==> src/rtl/uart_tx_fifo.sv <==
// -----------------------------------------------------------------------------
// uart_tx_fifo
//
// Transmit buffer between the host register block and the UART core
// transmitter. Host bytes are stored in a circular FIFO. The launcher takes one
// byte at a time from the head, presents it zero-extended on tx_data_o with a
// one-cycle start_tx_o pulse, and then waits for the core's tx_done_i pulse
// before it launches the next byte.
//
// Ports
//   clk         system clock, rising edge
//   rst         asynchronous reset, active-high
//   wr_en_i     host write strobe, one byte per cycle
//   wr_data_i   host write byte
//   flush_i     synchronous clear of all stored entries
//   tx_en_i     launch enable; bytes are held in the FIFO while low
//   ovf_clr_i   clears the sticky overflow flag
//   tx_done_i   one-cycle frame-complete pulse from the core
//   tx_data_o   data word to the core, {zeros, byte}
//   start_tx_o  one-cycle launch pulse to the core
//   tx_busy_o   high while a launched frame has not yet reported done
//   full_o      stored count equals DEPTH
//   empty_o     stored count equals zero
//   count_o     number of stored entries
//   overflow_o  sticky; set by a write attempted while full
// -----------------------------------------------------------------------------
module uart_tx_fifo #(
    parameter int DEPTH  = 16,
    parameter int DATA_W = 8
) (
    input  logic                       clk,
    input  logic                       rst,
    input  logic                       wr_en_i,
    input  logic [DATA_W-1:0]          wr_data_i,
    input  logic                       flush_i,
    input  logic                       tx_en_i,
    input  logic                       ovf_clr_i,
    input  logic                       tx_done_i,
    output logic [31:0]                tx_data_o,
    output logic                       start_tx_o,
    output logic                       tx_busy_o,
    output logic                       full_o,
    output logic                       empty_o,
    output logic [$clog2(DEPTH):0]     count_o,
    output logic                       overflow_o
);

    localparam int AW = $clog2(DEPTH);
    localparam int CW = AW + 1;
    localparam logic [CW-1:0] DEPTH_C = CW'(DEPTH);

    localparam logic [0:0] ST_IDLE = 1'b0;
    localparam logic [0:0] ST_WAIT = 1'b1;

    // Storage array; written only, read through the launch register.
    logic [DATA_W-1:0] mem_q [DEPTH];

    logic [0:0]    state_q,   state_d;
    logic [AW-1:0] wr_ptr_q,  wr_ptr_d;
    logic [AW-1:0] rd_ptr_q,  rd_ptr_d;
    logic [CW-1:0] count_q,   count_d;
    logic          full_q,    full_d;
    logic          empty_q,   empty_d;
    logic          ovf_q,     ovf_d;
    logic          start_q,   start_d;
    logic          busy_q,    busy_d;
    logic [31:0]   tx_data_q, tx_data_d;

    logic wr_accept;
    logic pop;

    // Full is judged on the registered flag, so a pop in the same cycle does
    // not open a slot for the write.
    assign wr_accept = wr_en_i && !full_q;

    // Flush suppresses any launch in its cycle.
    assign pop = (state_q == ST_IDLE) && tx_en_i && !empty_q && !flush_i;

    always_comb begin
        wr_ptr_d  = wr_ptr_q;
        rd_ptr_d  = rd_ptr_q;
        count_d   = count_q;
        tx_data_d = tx_data_q;

        if (flush_i) begin
            wr_ptr_d = '0;
            rd_ptr_d = '0;
            count_d  = '0;
        end else begin
            if (wr_accept) begin
                wr_ptr_d = wr_ptr_q + AW'(1);
            end
            if (pop) begin
                rd_ptr_d  = rd_ptr_q + AW'(1);
                tx_data_d = 32'(mem_q[rd_ptr_q]);
            end
            case ({wr_accept, pop})
                2'b10:   count_d = count_q + CW'(1);
                2'b01:   count_d = count_q - CW'(1);
                default: count_d = count_q;
            endcase
        end

        full_d  = (count_d == DEPTH_C);
        empty_d = (count_d == '0);
    end

    // Sticky overflow: a new overflow event beats a clear in the same cycle.
    always_comb begin
        ovf_d = ovf_q;
        if (wr_en_i && full_q) begin
            ovf_d = 1'b1;
        end else if (ovf_clr_i) begin
            ovf_d = 1'b0;
        end
    end

    // Launcher. A flush does not disturb WAIT: the frame already handed to
    // the core still has to report done, and its data stays on tx_data_o.
    always_comb begin
        state_d = state_q;
        start_d = 1'b0;
        busy_d  = busy_q;
        case (state_q)
            ST_IDLE: begin
                if (pop) begin
                    start_d = 1'b1;
                    busy_d  = 1'b1;
                    state_d = ST_WAIT;
                end
            end
            ST_WAIT: begin
                if (tx_done_i) begin
                    busy_d  = 1'b0;
                    state_d = ST_IDLE;
                end
            end
            default: begin
                state_d = ST_IDLE;
                busy_d  = 1'b0;
            end
        endcase
    end

    always_ff @(posedge clk or posedge rst) begin
        if (rst) begin
            state_q   <= ST_IDLE;
            wr_ptr_q  <= '0;
            rd_ptr_q  <= '0;
            count_q   <= '0;
            full_q    <= 1'b0;
            empty_q   <= 1'b1;
            ovf_q     <= 1'b0;
            start_q   <= 1'b0;
            busy_q    <= 1'b0;
            tx_data_q <= '0;
        end else begin
            state_q   <= state_d;
            wr_ptr_q  <= wr_ptr_d;
            rd_ptr_q  <= rd_ptr_d;
            count_q   <= count_d;
            full_q    <= full_d;
            empty_q   <= empty_d;
            ovf_q     <= ovf_d;
            start_q   <= start_d;
            busy_q    <= busy_d;
            tx_data_q <= tx_data_d;
        end
    end

    // Storage needs no reset: the pointers and count define what is valid.
    always_ff @(posedge clk) begin
        if (wr_accept && !flush_i) begin
            mem_q[wr_ptr_q] <= wr_data_i;
        end
    end

    assign tx_data_o  = tx_data_q;
    assign start_tx_o = start_q;
    assign tx_busy_o  = busy_q;
    assign full_o     = full_q;
    assign empty_o    = empty_q;
    assign count_o    = count_q;
    assign overflow_o = ovf_q;

endmodule

==> config.mk <==
export PLATFORM = ihp-sg13g2
export DESIGN_NAME = uart_tx_fifo
export DESIGN_NICKNAME = d
export VERILOG_FILES = /design/src/rtl/uart_tx_fifo.sv
export SDC_FILE = /design/constraint.sdc
export NUM_CORES = 1
export LEC_CHECK = 0
export ABC_AREA = 1
export BUFFER_PORTS_ARGS = -buffer_cell sg13g2_buf_2
export CAP_MARGIN = 10
export CORE_MARGIN = 24
export CORE_UTILIZATION = 41
export CTS_CLUSTER_SIZE = 6
export DETAILED_ROUTE_END_ITERATION = 12
export PLACE_DENSITY_LB_ADDON = 0.25
export SLEW_MARGIN = 20
export SYNTH_ARGS = -nofsm -noshare
export SYNTH_HDL_FRONTEND = slang
export SYNTH_SLANG_ARGS = --single-unit
==> constraint.sdc <==
create_clock -name clk -period 1.1 [get_ports clk]
set_input_delay 0.165 -clock clk [delete_from_list [all_inputs] [get_ports clk]]
set_output_delay 0.165 -clock clk [all_outputs]
set_load 0.01 [all_outputs]
==> summary.md, run 1 <==
| Metric | Value |
|---|---|
| Final setup TNS | -0.656 ns |
| Metal3 wire length | 13.0 mm |
| Startpoint Class | flop |
| CTS tree | built |
| Final Util | 56.2% |
| Combinational power share | 14.6% |
| Switch share | 20.4% |
| Core Rows | 47 |
| Highest Clock Rate | 855 MHz |
| Worst-Margin Slew | 0.284 ns |
| Max Slew Vio Count | 0 |
| Post-synthesis cell area | 13600 um^2 |
| Initial antenna violation count | 0 |
| Setup-failing EPs final | 26 |
| Worst hold start | wr_en_i |
| R2R Setup Slk | -0.07 ns |
| Most area-consuming cells after synthesis | dfrbpq_1 56%, o21ai_1 12%, nand2_1 8.8% |
| N_taps | 0 |
| DR pass1 iterations | 4 |
| Worst r2r path cells | 10 |
| Total track usage | 7.26% |
| P&R area growth vs syn | 33.8% |
| Req. time, crit path | 1.34 ns |
| Mean Syn Cell Area | 15.6 um^2 |
| Avg Vias per Cell | 5.46 |
| Filler cell count | 1783 |
| Sequential power share | 49.6% |
| DR WL/cell | 23.7 um |
| Clock latency on the worst-skew pair | 0.37 ns |
| Die extent in y | 230 um |
| Most common flop cell mapped by yosys | dfrbpq_1 |
| P_sw | 0.00357 W |
| Max_cap viols | 0 |
| Power Internal | 0.0139 W |
| Total number of vias | 6574 |
| Metal4 WL post-DR | 641 um |
| Setup Crit Path Kind | reg2reg |
| Die Area | 52900 um^2 |
| DP HPWL | 21.6 mm |
| Leakage | 1000 nW |
| Share of the synthesized area in the top cell type | 55.9% |
| Min Tclk post-route | 1.17 ns |
| DIE WIDTH | 230 um |
| Ratio of cells with drive above 1 in the final layout | 20.8% |
| Status | finished with violations |
| P per Cell Area | 961 nW/um^2 |
| Starting density of the core | 42.0% |
| Core area | 32300 um^2 |
| Yosys reg bits | 155 |
| Peak supply drop | 31.5 mV |
| Area taken by flip-flops and latches | 7600 um^2 |
| Vias in the first global route | 6801 |
| RePlAce Congestion | 0.494 |
| Worst Path Arrival | 1.41 ns |
| WHS Endpoint | overflow_o |
| Seq/Total Area, Yosys | 55.9% |
| WHS | 0.0305 ns |
| Pins over their fanout limit | 1 |
| I/O Buffers | 32 |
| Final wirelength | 28.5 mm |
| Largest net degree at the start of global routing | 17 |
| CTS Sinks | 155 |
| Most frequent cells after synthesis | 187 x o21ai_1, 164 x nand2_1, 155 x dfrbpq_1 |
| Iteration-0 DRC count of the detailed router | 265 |
| CTS clk-pin slew, worst paths | 0.03 ns |
| Slew Limit Headroom | 88.7% |
| Worst hold path depth | 4 |
| Ports | 57 |
| Antenna Cells | 0 |
| Yosys Warn Count | 1 |
| Crit. End Element | flop |
| DR top layer | Metal5 |
| Count leader, synth | o21ai_1 |
| Critical R2R Capture | tx_data_o[0] |
| Final Hold Viols | 0 |
| Largest area contributor in the netlist | dfrbpq_1 |
| Crit-path max FO | 6 |
| Metal2 Routed Length | 14.8 mm |
| Multi-input gate area | 5020 um^2 |
| Total grt overflow | 0 |
| RR Startpoint | rd_ptr_q[1] |
| First-pass GRT wire length | 44.0 mm |
| Netlist cell types | 31 |
| Clock Path Buffers | 3 |
| CTS H-Tree Depth | 5 |
| Crit path from | rd_ptr_q[1] |
| # DRC | 0 |
| Clock Power Share | 35.8% |
| Root Buffer | buf_8 |
| Failing checks | fanout limit, setup timing |
| Clock Skew | 0.00582 ns |
| Final #Nets | 1216 |
| TritonCTS buffer count | 49 |
| Worst Slack Setup Final | -0.0693 ns |
| Routed Antenna Nets | 0 |
| Fin crit share | 106% |
| RSZ-0062 raised after global routing | yes |
| Mapped Cells | 869 |
| Worst hold path type | in2reg |
## final cells by class
class,instances,area share [%]
Clock buffer,49,8.28
Tie cell,152,6.07
Timing Repair Buffer,212,13.7
Clock inverter,5,0.150
Sequential cell,155,41.8
Multi-Input combinational cell,561,27.6
Inverter,70,2.34
## cells in the final DEF (no fill, tap or decap), types with 3 or more instances in the layout
master	count
nand3_1	34
nor2_2	10
nand2_2	31
dfrbpq_1	150
nand2b_1	33
buf_2	65
dfrbpq_2	5
buf_1	82
a22oi_1	6
a21oi_1	31
a21oi_2	4
nor3_1	11
nor3_2	7
nor2b_1	5
tielo	24
buf_4	29
nor2_1	27
nand2_1	152
inv_1	63
tiehi	128
inv_2	6
buf_16	18
nand4_1	9
inv_4	6
xnor2_1	3
buf_8	65
o21ai_1	187
## registers in the layout (all words and copies together) (netlist names)
| signal | flops |
|---|---|
| overflow_o | 1 |
| empty_o | 1 |
| mem_q | 128 |
| rd_ptr_q | 4 |
| full_o | 1 |
| start_tx_o | 1 |
| wr_ptr_q | 4 |
| tx_busy_o | 1 |
| tx_data_o | 8 |
| count_o | 5 |
| state_q | 1 |
## critical path, cell delays in order, from the launching register on
cell      delay, ns
dfrbpq_2       0.19
buf_8          0.08
buf_16         0.07
nor2_2         0.12
buf_8          0.11
buf_2          0.08
nand3_1        0.09
nand4_1        0.08
nand3_1        0.09
buf_4          0.10
o21ai_1        0.03
## what timing repair did
item | in CTS | in global routing
endpoints found under the hold margin | 2 | 0
endpoints found under the setup margin | 64 | 144
gates cloned | 0 | 0
gates resized for setup | 44 | 47
setup buffers | 18 | 16
pin swaps | 30 | 38
hold buffers | 2 | 0
## metrics by stage
| stage | std cells | setup slack, ns | power (W) | instance area, um^2 |
|---|---|---|---|---|
| 3_3_place_gp | 1127 | -0.125 | 0.0109 | 15900 |
| 2_1_floorplan | 1019 | -0.0000219 | 0.00994 | 14700 |
| 5_1_grt | 1204 | -0.150 | 0.0181 | 18200 |
| 6_report | 1204 | -0.0693 | 0.0175 | 18200 |
| 3_5_place_dp | 1127 | -0.134 | 0.0109 | 15900 |
| 4_1_cts | 1199 | -0.0722 | 0.0174 | 17800 |
## worst max-delay path by stage
stage	to	slack (ns)	depth (start not counted)
floorplan	full_o	-0.00002	14
global placement	rd_ptr_q[2]	-0.13	10
detailed placement	tx_data_o[4]	-0.13	11
CTS	tx_data_o[6]	-0.07	11
global route	tx_data_o[6]	-0.15	11
finish	tx_data_o[0]	-0.07	10
## cell families after synthesis
logic type	Yosys count	synth area share [%]
simple gates	327	19.9
compound gates	230	15.6
flops	155	55.9
buf+inv	151	8.04
xor+xnor	3	0.321
other cells	2	0.107
mux	1	0.134
## power by group through the flow
| stage | Clock (W) | Sequential, W | Combinational (W) |
|---|---|---|---|
| 4_1_cts | 0.00631 | 0.00865 | 0.00246 |
| 5_1_grt | 0.00657 | 0.00870 | 0.00284 |
| 3_3_place_gp | 0 | 0.00870 | 0.00219 |
| 2_1_floorplan | 0 | 0.00866 | 0.00128 |
| 3_5_place_dp | 0 | 0.00871 | 0.00222 |
| 6_report | 0.00626 | 0.00865 | 0.00255 |
## layer usage
metal   vias to the layer above  global-route usage [%]
Metal5                        -                       0
Metal4                        6                       0
Metal3                      131                    12.3
Metal2                     2967                    17.3
Metal1                     3470                       -
(Power assumes the default switching activity.)
==> run 2: changes to the inputs <==
==> constraint.sdc (replaced) <==
create_clock -name clk -period 1.1 [get_ports clk]
set_input_delay 0.22 -clock clk [delete_from_list [all_inputs] [get_ports clk]]
set_output_delay 0.22 -clock clk [all_outputs]
set_load 0.01 [all_outputs]
==> run 2 against run 1 <==
The flow still finishes with violations (fanout limit, setup timing). Cell area up 0.44%. Final cell count up 1.2%. Combinational power up 3%.
==> summary.md, run 2 (same netlist as run 1, synthesis figures left out) <==
| Metric | Value |
|---|---|
| Core Rows | 47 |
| Worst hold path type | in2reg |
| First-pass GRT wire length | 44.1 mm |
| Routed Antenna Nets | 0 |
| Setup Crit Path Kind | reg2reg |
| Leakage | 1000 nW |
| Worst hold start | wr_en_i |
| Worst Slack Setup Final | -0.0718 ns |
| Initial antenna violation count | 0 |
| Most frequent cell on the critical path | nand2_2 |
| Worst hold path depth | 3 |
| Pins over their fanout limit | 1 |
| Clock latency on the worst-skew pair | 0.37 ns |
| CP Cell Sequence | nand2_2, inv_2, nand3_1, buf_8, nand2_2, a21oi_2, nor2_2, nand2_2, nand3_1, nand2_1, nor2b_2, nor2b_2 |
| RSZ-0062 raised after global routing | yes |
| CTS Sinks | 155 |
| Slew Limit Headroom | 90.4% |
| Iteration-0 DRC count of the detailed router | 292 |
| Failing checks | fanout limit, setup timing |
| CTS tree | built |
| Worst Path Arrival | 1.43 ns |
| Total grt overflow | 0 |
| DP HPWL | 21.7 mm |
| N_taps | 0 |
| Most common cell after layout, fill and taps aside | o21ai_1 |
| CTS H-Tree Depth | 5 |
| Critical path's top delay family | simple AND/OR/NAND/NOR gates |
| Highest Clock Rate | 853 MHz |
| RePlAce Congestion | 0.484 |
| Root Buffer | buf_8 |
| Ratio of cells with drive above 1 in the final layout | 21.2% |
| Clock Path Buffers | 3 |
| Crit. End Element | flop |
| Commonest cells after routing, fill and taps aside | 187 x o21ai_1, 150 x nand2_1, 149 x dfrbpq_1, 128 x tiehi, 96 x buf_1 |
| Die extent in y | 230 um |
| Largest net degree at the start of global routing | 17 |
| Min Tclk post-route | 1.17 ns |
| P&R area growth vs syn | 34.4% |
| DR WL/cell | 23.8 um |
| Critical R2R Capture | full_o |
| Placed Cells incl. Taps | 1129 |
| Total track usage | 7.31% |
| Max_cap viols | 0 |
| Setup-failing EPs final | 47 |
| I/O Buffers | 32 |
| P per Cell Area | 962 nW/um^2 |
| Slowest stage delay, CP | 0.19 ns |
| Ports | 57 |
| CTS clk-pin slew, worst paths | 0.03 ns |
| DR pass1 iterations | 5 |
| Post-place instance area | 16000 um^2 |
| Peak supply drop | 25.2 mV |
| Final Hold Viols | 0 |
| Crit path buf inv count | 2 |
| Startpoint Class | flop |
| Design Power | 0.0175 W |
| Worst r2r path cells | 12 |
| Slowest-stage cell, CP | dfrbpq_2 |
| Req. time, crit path | 1.36 ns |
| Fin crit share | 107% |
| Clock Skew | 0.00633 ns |
| WHS Endpoint | overflow_o |
| Core area | 32300 um^2 |
| Avg Vias per Cell | 5.53 |
| Crit-path max FO | 6 |
| Final setup TNS | -0.812 ns |
| Worst-Margin Slew | 0.242 ns |
| Fin area | 18200 um^2 |
| DIE WIDTH | 230 um |
| Total number of vias | 6736 |
| R2R Setup Slk | -0.07 ns |
| TritonCTS buffer count | 49 |
| Starting density of the core | 42.0% |
| Status | finished with violations |
| # DRC | 0 |
| RR Startpoint | empty_o |
| Vias in the first global route | 6596 |
| Final Non-Filler Cells | 1219 |
| Antenna Cells | 0 |
| Final #Nets | 1231 |
| Final wirelength | 29.1 mm |
| Register bank with the most flops | mem_q |
| Max Slew Vio Count | 0 |
| Die Area | 52900 um^2 |
| Max reg flops | 128 |
run 2: cell types whose count changed in the layout (fill, tap and decap cells not counted), sizes merged:
cell	delta
buf	+15
run 2: power breakdown:
| group | switching [W] | internal, W | total (W) |
|---|---|---|---|
| logic | 0.00147 | 0.00115 | 0.00262 |
| clock network | 0.00196 | 0.00432 | 0.00629 |
| registers | 0.000211 | 0.00843 | 0.00864 |
| total | 0.00364 | 0.0139 | 0.0175 |
run 2: area by class of cell:
class,instances,area (um^2)
fillers,1758,14100
flip-flops and latches,155,7600
multi-input cells,561,5040
repair buffers,227,2550
clock buffers,49,1500
tie cells,152,1100
inverters,70,421
clock inverters,5,27.2
run 2: worst max path at each step:
stage | from | slack (ns) | endpoint | cells after the start
global route | empty_o | -0.15 | full_o | 12
CTS | empty_o | -0.07 | empty_o | 11
finish | empty_o | -0.07 | full_o | 12
floorplan | flush_i | -0.05 | full_o | 14
detailed placement | rd_ptr_q[1] | -0.19 | tx_data_o[7] | 8
global placement | rd_ptr_q[1] | -0.19 | tx_data_o[7] | 8
run 2: stage by stage:
step | utilization, % | worst slack (ns) | hold WS, ns
CTS | 54.8 | -0.0700 | 0.00911
detailed placement | 49.4 | -0.187 | 0.278
floorplan | - | -0.0484 | 0.266
global placement | 49.4 | -0.191 | 0.274
global route | 56.5 | -0.149 | 0.0144
finish | 56.5 | -0.0718 | 0.0314
run 2: layer usage:
| metal | wire length [um] | share of wire (%) | track usage, % | up-vias |
|---|---|---|---|---|
| Metal2 | 15500 | 53 | 18.1 | 3073 |
| Metal4 | 801 | 2.8 | 0 | 0 |
| Metal3 | 12800 | 44 | 11.8 | 149 |
| Metal5 | 0 | 0 | 0 | - |
| Metal1 | - | - | - | 3514 |
run 2: worst min-delay path, delay by kind of cell:
family                 cells  cell delay (ns)
AOI/OAI and AO/OA          1             0.04
buffers and inverters      1             0.07
and+or+nand+nor            1             0.04
run 2: what timing repair did:
action,4_1_cts,5_1_grt
pin swaps,20,30
hold buffers,2,0
gates cloned,0,0
setup buffers,7,29
resized for setup,32,59
setup endpoints to repair,121,101
endpoints found under the hold margin,2,0
==> run 3: changes to the inputs <==
--- a/config.mk
+++ b/config.mk
@@ -13,6 +13,7 @@
 export CTS_CLUSTER_SIZE = 6
 export DETAILED_ROUTE_END_ITERATION = 12
 export PLACE_DENSITY_LB_ADDON = 0.25
+export RECOVER_POWER = 50
 export SLEW_MARGIN = 20
 export SYNTH_ARGS = -nofsm -noshare
 export SYNTH_HDL_FRONTEND = slang
==> run 3 against run 2 <==
The run still ends with fanout limit, setup timing unresolved. First-iteration DRC count grew 2.4%. Setup slack got worse by 0.0018 ns. Global-route usage stayed put. Non-clock buffer count did not move. Via count stayed put. Final cell count stayed put. Combinational power hardly changed. Sequential power barely moved. Clock skew is essentially flat. Maximum frequency shrank 0.15%. Die area stayed put. Critical path depth is the same. Critical endpoint unchanged. Largest cell class unchanged. Highest routed layer unchanged.
==> summary.md, run 3 (same netlist as run 1, synthesis figures left out) <==
| Metric | Value |
|---|---|
| Status | finished with violations |
| Failing checks | fanout limit, setup timing |
| P per Cell Area | 962 nW/um^2 |
| Combinational power share | 14.9% |
| Fin area | 18200 um^2 |
| Total track usage | 7.31% |
| Highest Clock Rate | 852 MHz |
| Ports | 57 |
| Power Internal | 0.0139 W |
| I/O Buffers | 32 |
| Fin crit share | 107% |
| Metal3 wire length | 12.8 mm |
| CTS tree | built |
| Crit. End Element | flop |
| RSZ-0062 raised after global routing | yes |
| Clock Power Share | 35.8% |
| Crit-path max FO | 6 |
| Clock Path Buffers | 3 |
| Slowest-stage cell, CP | dfrbpq_2 |
| First-pass GRT wire length | 44.1 mm |
| Req. time, crit path | 1.36 ns |
| Final wirelength | 29.0 mm |
| Slew Limit Headroom | 89.7% |
| TritonCTS buffer count | 49 |
| Post-place instance area | 16000 um^2 |
| Total number of vias | 6736 |
| Max reg flops | 128 |
| CP Cell Sequence | nand2_2, inv_2, nand3_1, buf_8, nand2_2, a21oi_2, nor2_2, nand2_2, nand3_1, nand2_1, nor2b_2, nor2b_2 |
| Critical path's top delay family | simple AND/OR/NAND/NOR gates |
| DR WL/cell | 23.8 um |
| Metal4 WL post-DR | 839 um |
| Routed Antenna Nets | 0 |
| Switch share | 20.7% |
| Iteration-0 DRC count of the detailed router | 299 |
| Root Buffer | buf_8 |
| Commonest cells after routing, fill and taps aside | 187 x o21ai_1, 150 x nand2_1, 149 x dfrbpq_1, 128 x tiehi, 100 x buf_1 |
| Final Hold Viols | 0 |
| Min Tclk post-route | 1.17 ns |
| DP HPWL | 21.7 mm |
| Final #Nets | 1231 |
| Register bank with the most flops | mem_q |
| Vias in the first global route | 6596 |
| P_sw | 0.00364 W |
| Avg Vias per Cell | 5.53 |
| Starting density of the core | 42.0% |
| Clock Skew | 0.00616 ns |
| Max Slew Vio Count | 0 |
| Setup-failing EPs final | 43 |
| Sequential power share | 49.3% |
| Worst-Margin Slew | 0.258 ns |
| N_taps | 0 |
| RePlAce Congestion | 0.484 |
| DR pass1 iterations | 5 |
| Crit path buf inv count | 2 |
| CTS clk-pin slew, worst paths | 0.03 ns |
| CTS H-Tree Depth | 5 |
| Final Util | 56.4% |
| Antenna Cells | 0 |
| Slowest stage delay, CP | 0.19 ns |
| Core area | 32300 um^2 |
| Die extent in y | 230 um |
| Most frequent cell on the critical path | nand2_2 |
| CTS Sinks | 155 |
| Max_cap viols | 0 |
| Worst hold path type | in2reg |
| Ratio of cells with drive above 1 in the final layout | 20.9% |
| Die Area | 52900 um^2 |
| Core Rows | 47 |
| Total grt overflow | 0 |
| # DRC | 0 |
| Peak supply drop | 25.2 mV |
| Initial antenna violation count | 0 |
| P&R area growth vs syn | 34.3% |
| Metal2 Routed Length | 15.4 mm |
| WHS | 0.0317 ns |
| Worst Slack Setup Final | -0.0736 ns |
| Setup Crit Path Kind | reg2reg |
| Largest net degree at the start of global routing | 17 |
| Clock latency on the worst-skew pair | 0.37 ns |
| Worst Path Arrival | 1.43 ns |
| Most common cell after layout, fill and taps aside | o21ai_1 |
| DIE WIDTH | 230 um |
| Pins over their fanout limit | 1 |
| Leakage | 1000 nW |
| Startpoint Class | flop |
## run 3: cell types whose count changed in the layout (fill, tap and decap cells not counted)
cell | before | now
buf_4 | 28 | 27
buf_2 | 67 | 64
buf_1 | 96 | 100
## run 3: layout make-up
type                       instances  area (um^2)
clock buffer                      49         1500
tie                              152         1100
timing repair buffer             227         2530
clock inverter                     5         27.2
sequential                       155         7600
inverter                          70          421
fill                            1760        14100
multi-input combinational        561         5040
## run 3: worst reg2reg max path, delay by kind of cell, from the launching register on
kind / cells / stage delay, ns
simple gates: 9 / 0.63
flops: 1 / 0.19
buf+inv: 2 / 0.14
compound gates: 1 / 0.10
## run 3: worst paths after layout
check | start | end | slack, ns | cells after the start
max | empty_o | full_o | -0.07 | 12
min | wr_en_i | overflow_o | 0.03 | 3
max reg2reg | empty_o | full_o | -0.07 | 12
min reg2reg | mem_q[15][7] | mem_q[15][7] | 0.29 | 2
max in group asynchronous | rst | rd_ptr_q[2] | 0.58 | 3
min in group asynchronous | rst | wr_ptr_q[1] | 0.19 | 2
## run 3: through the flow
step / cells / power (W) / TNS [ns] / worst slack (ns)
2_1_floorplan: 1019 / 0.00994 / -0.0715 / -0.0484
3_3_place_gp: 1129 / 0.0109 / -12.30 / -0.191
3_5_place_dp: 1129 / 0.0109 / -15.14 / -0.187
4_1_cts: 1190 / 0.0173 / -0.238 / -0.0700
5_1_grt: 1219 / 0.0182 / -10.93 / -0.149
6_report: 1219 / 0.0175 / -0.755 / -0.0736
## run 3: what timing repair did
| action | in CTS | in global routing |
|---|---|---|
| pin swaps | 20 | 30 |
| hold buffers | 2 | 0 |
| endpoints found under the hold margin | 2 | 0 |
| gates resized for setup | 32 | 59 |
| endpoints found under the setup margin | 121 | 101 |
| setup buffers | 7 | 29 |
## run 3: layer usage
layer   part of all wire [%]  global-route usage [%]
Metal4                   2.9                       0
Metal3                    44                    11.8
Metal5                     0                       0
Metal2                    53                    18.1
## run 3: power groups by stage
stage	clock, W	combinational, W	sequential, W
5_1_grt	0.00660	0.00289	0.00868
4_1_cts	0.00633	0.00238	0.00864
2_1_floorplan	0	0.00129	0.00866
6_report	0.00628	0.00261	0.00864
3_5_place_dp	0	0.00225	0.00869
3_3_place_gp	0	0.00222	0.00868
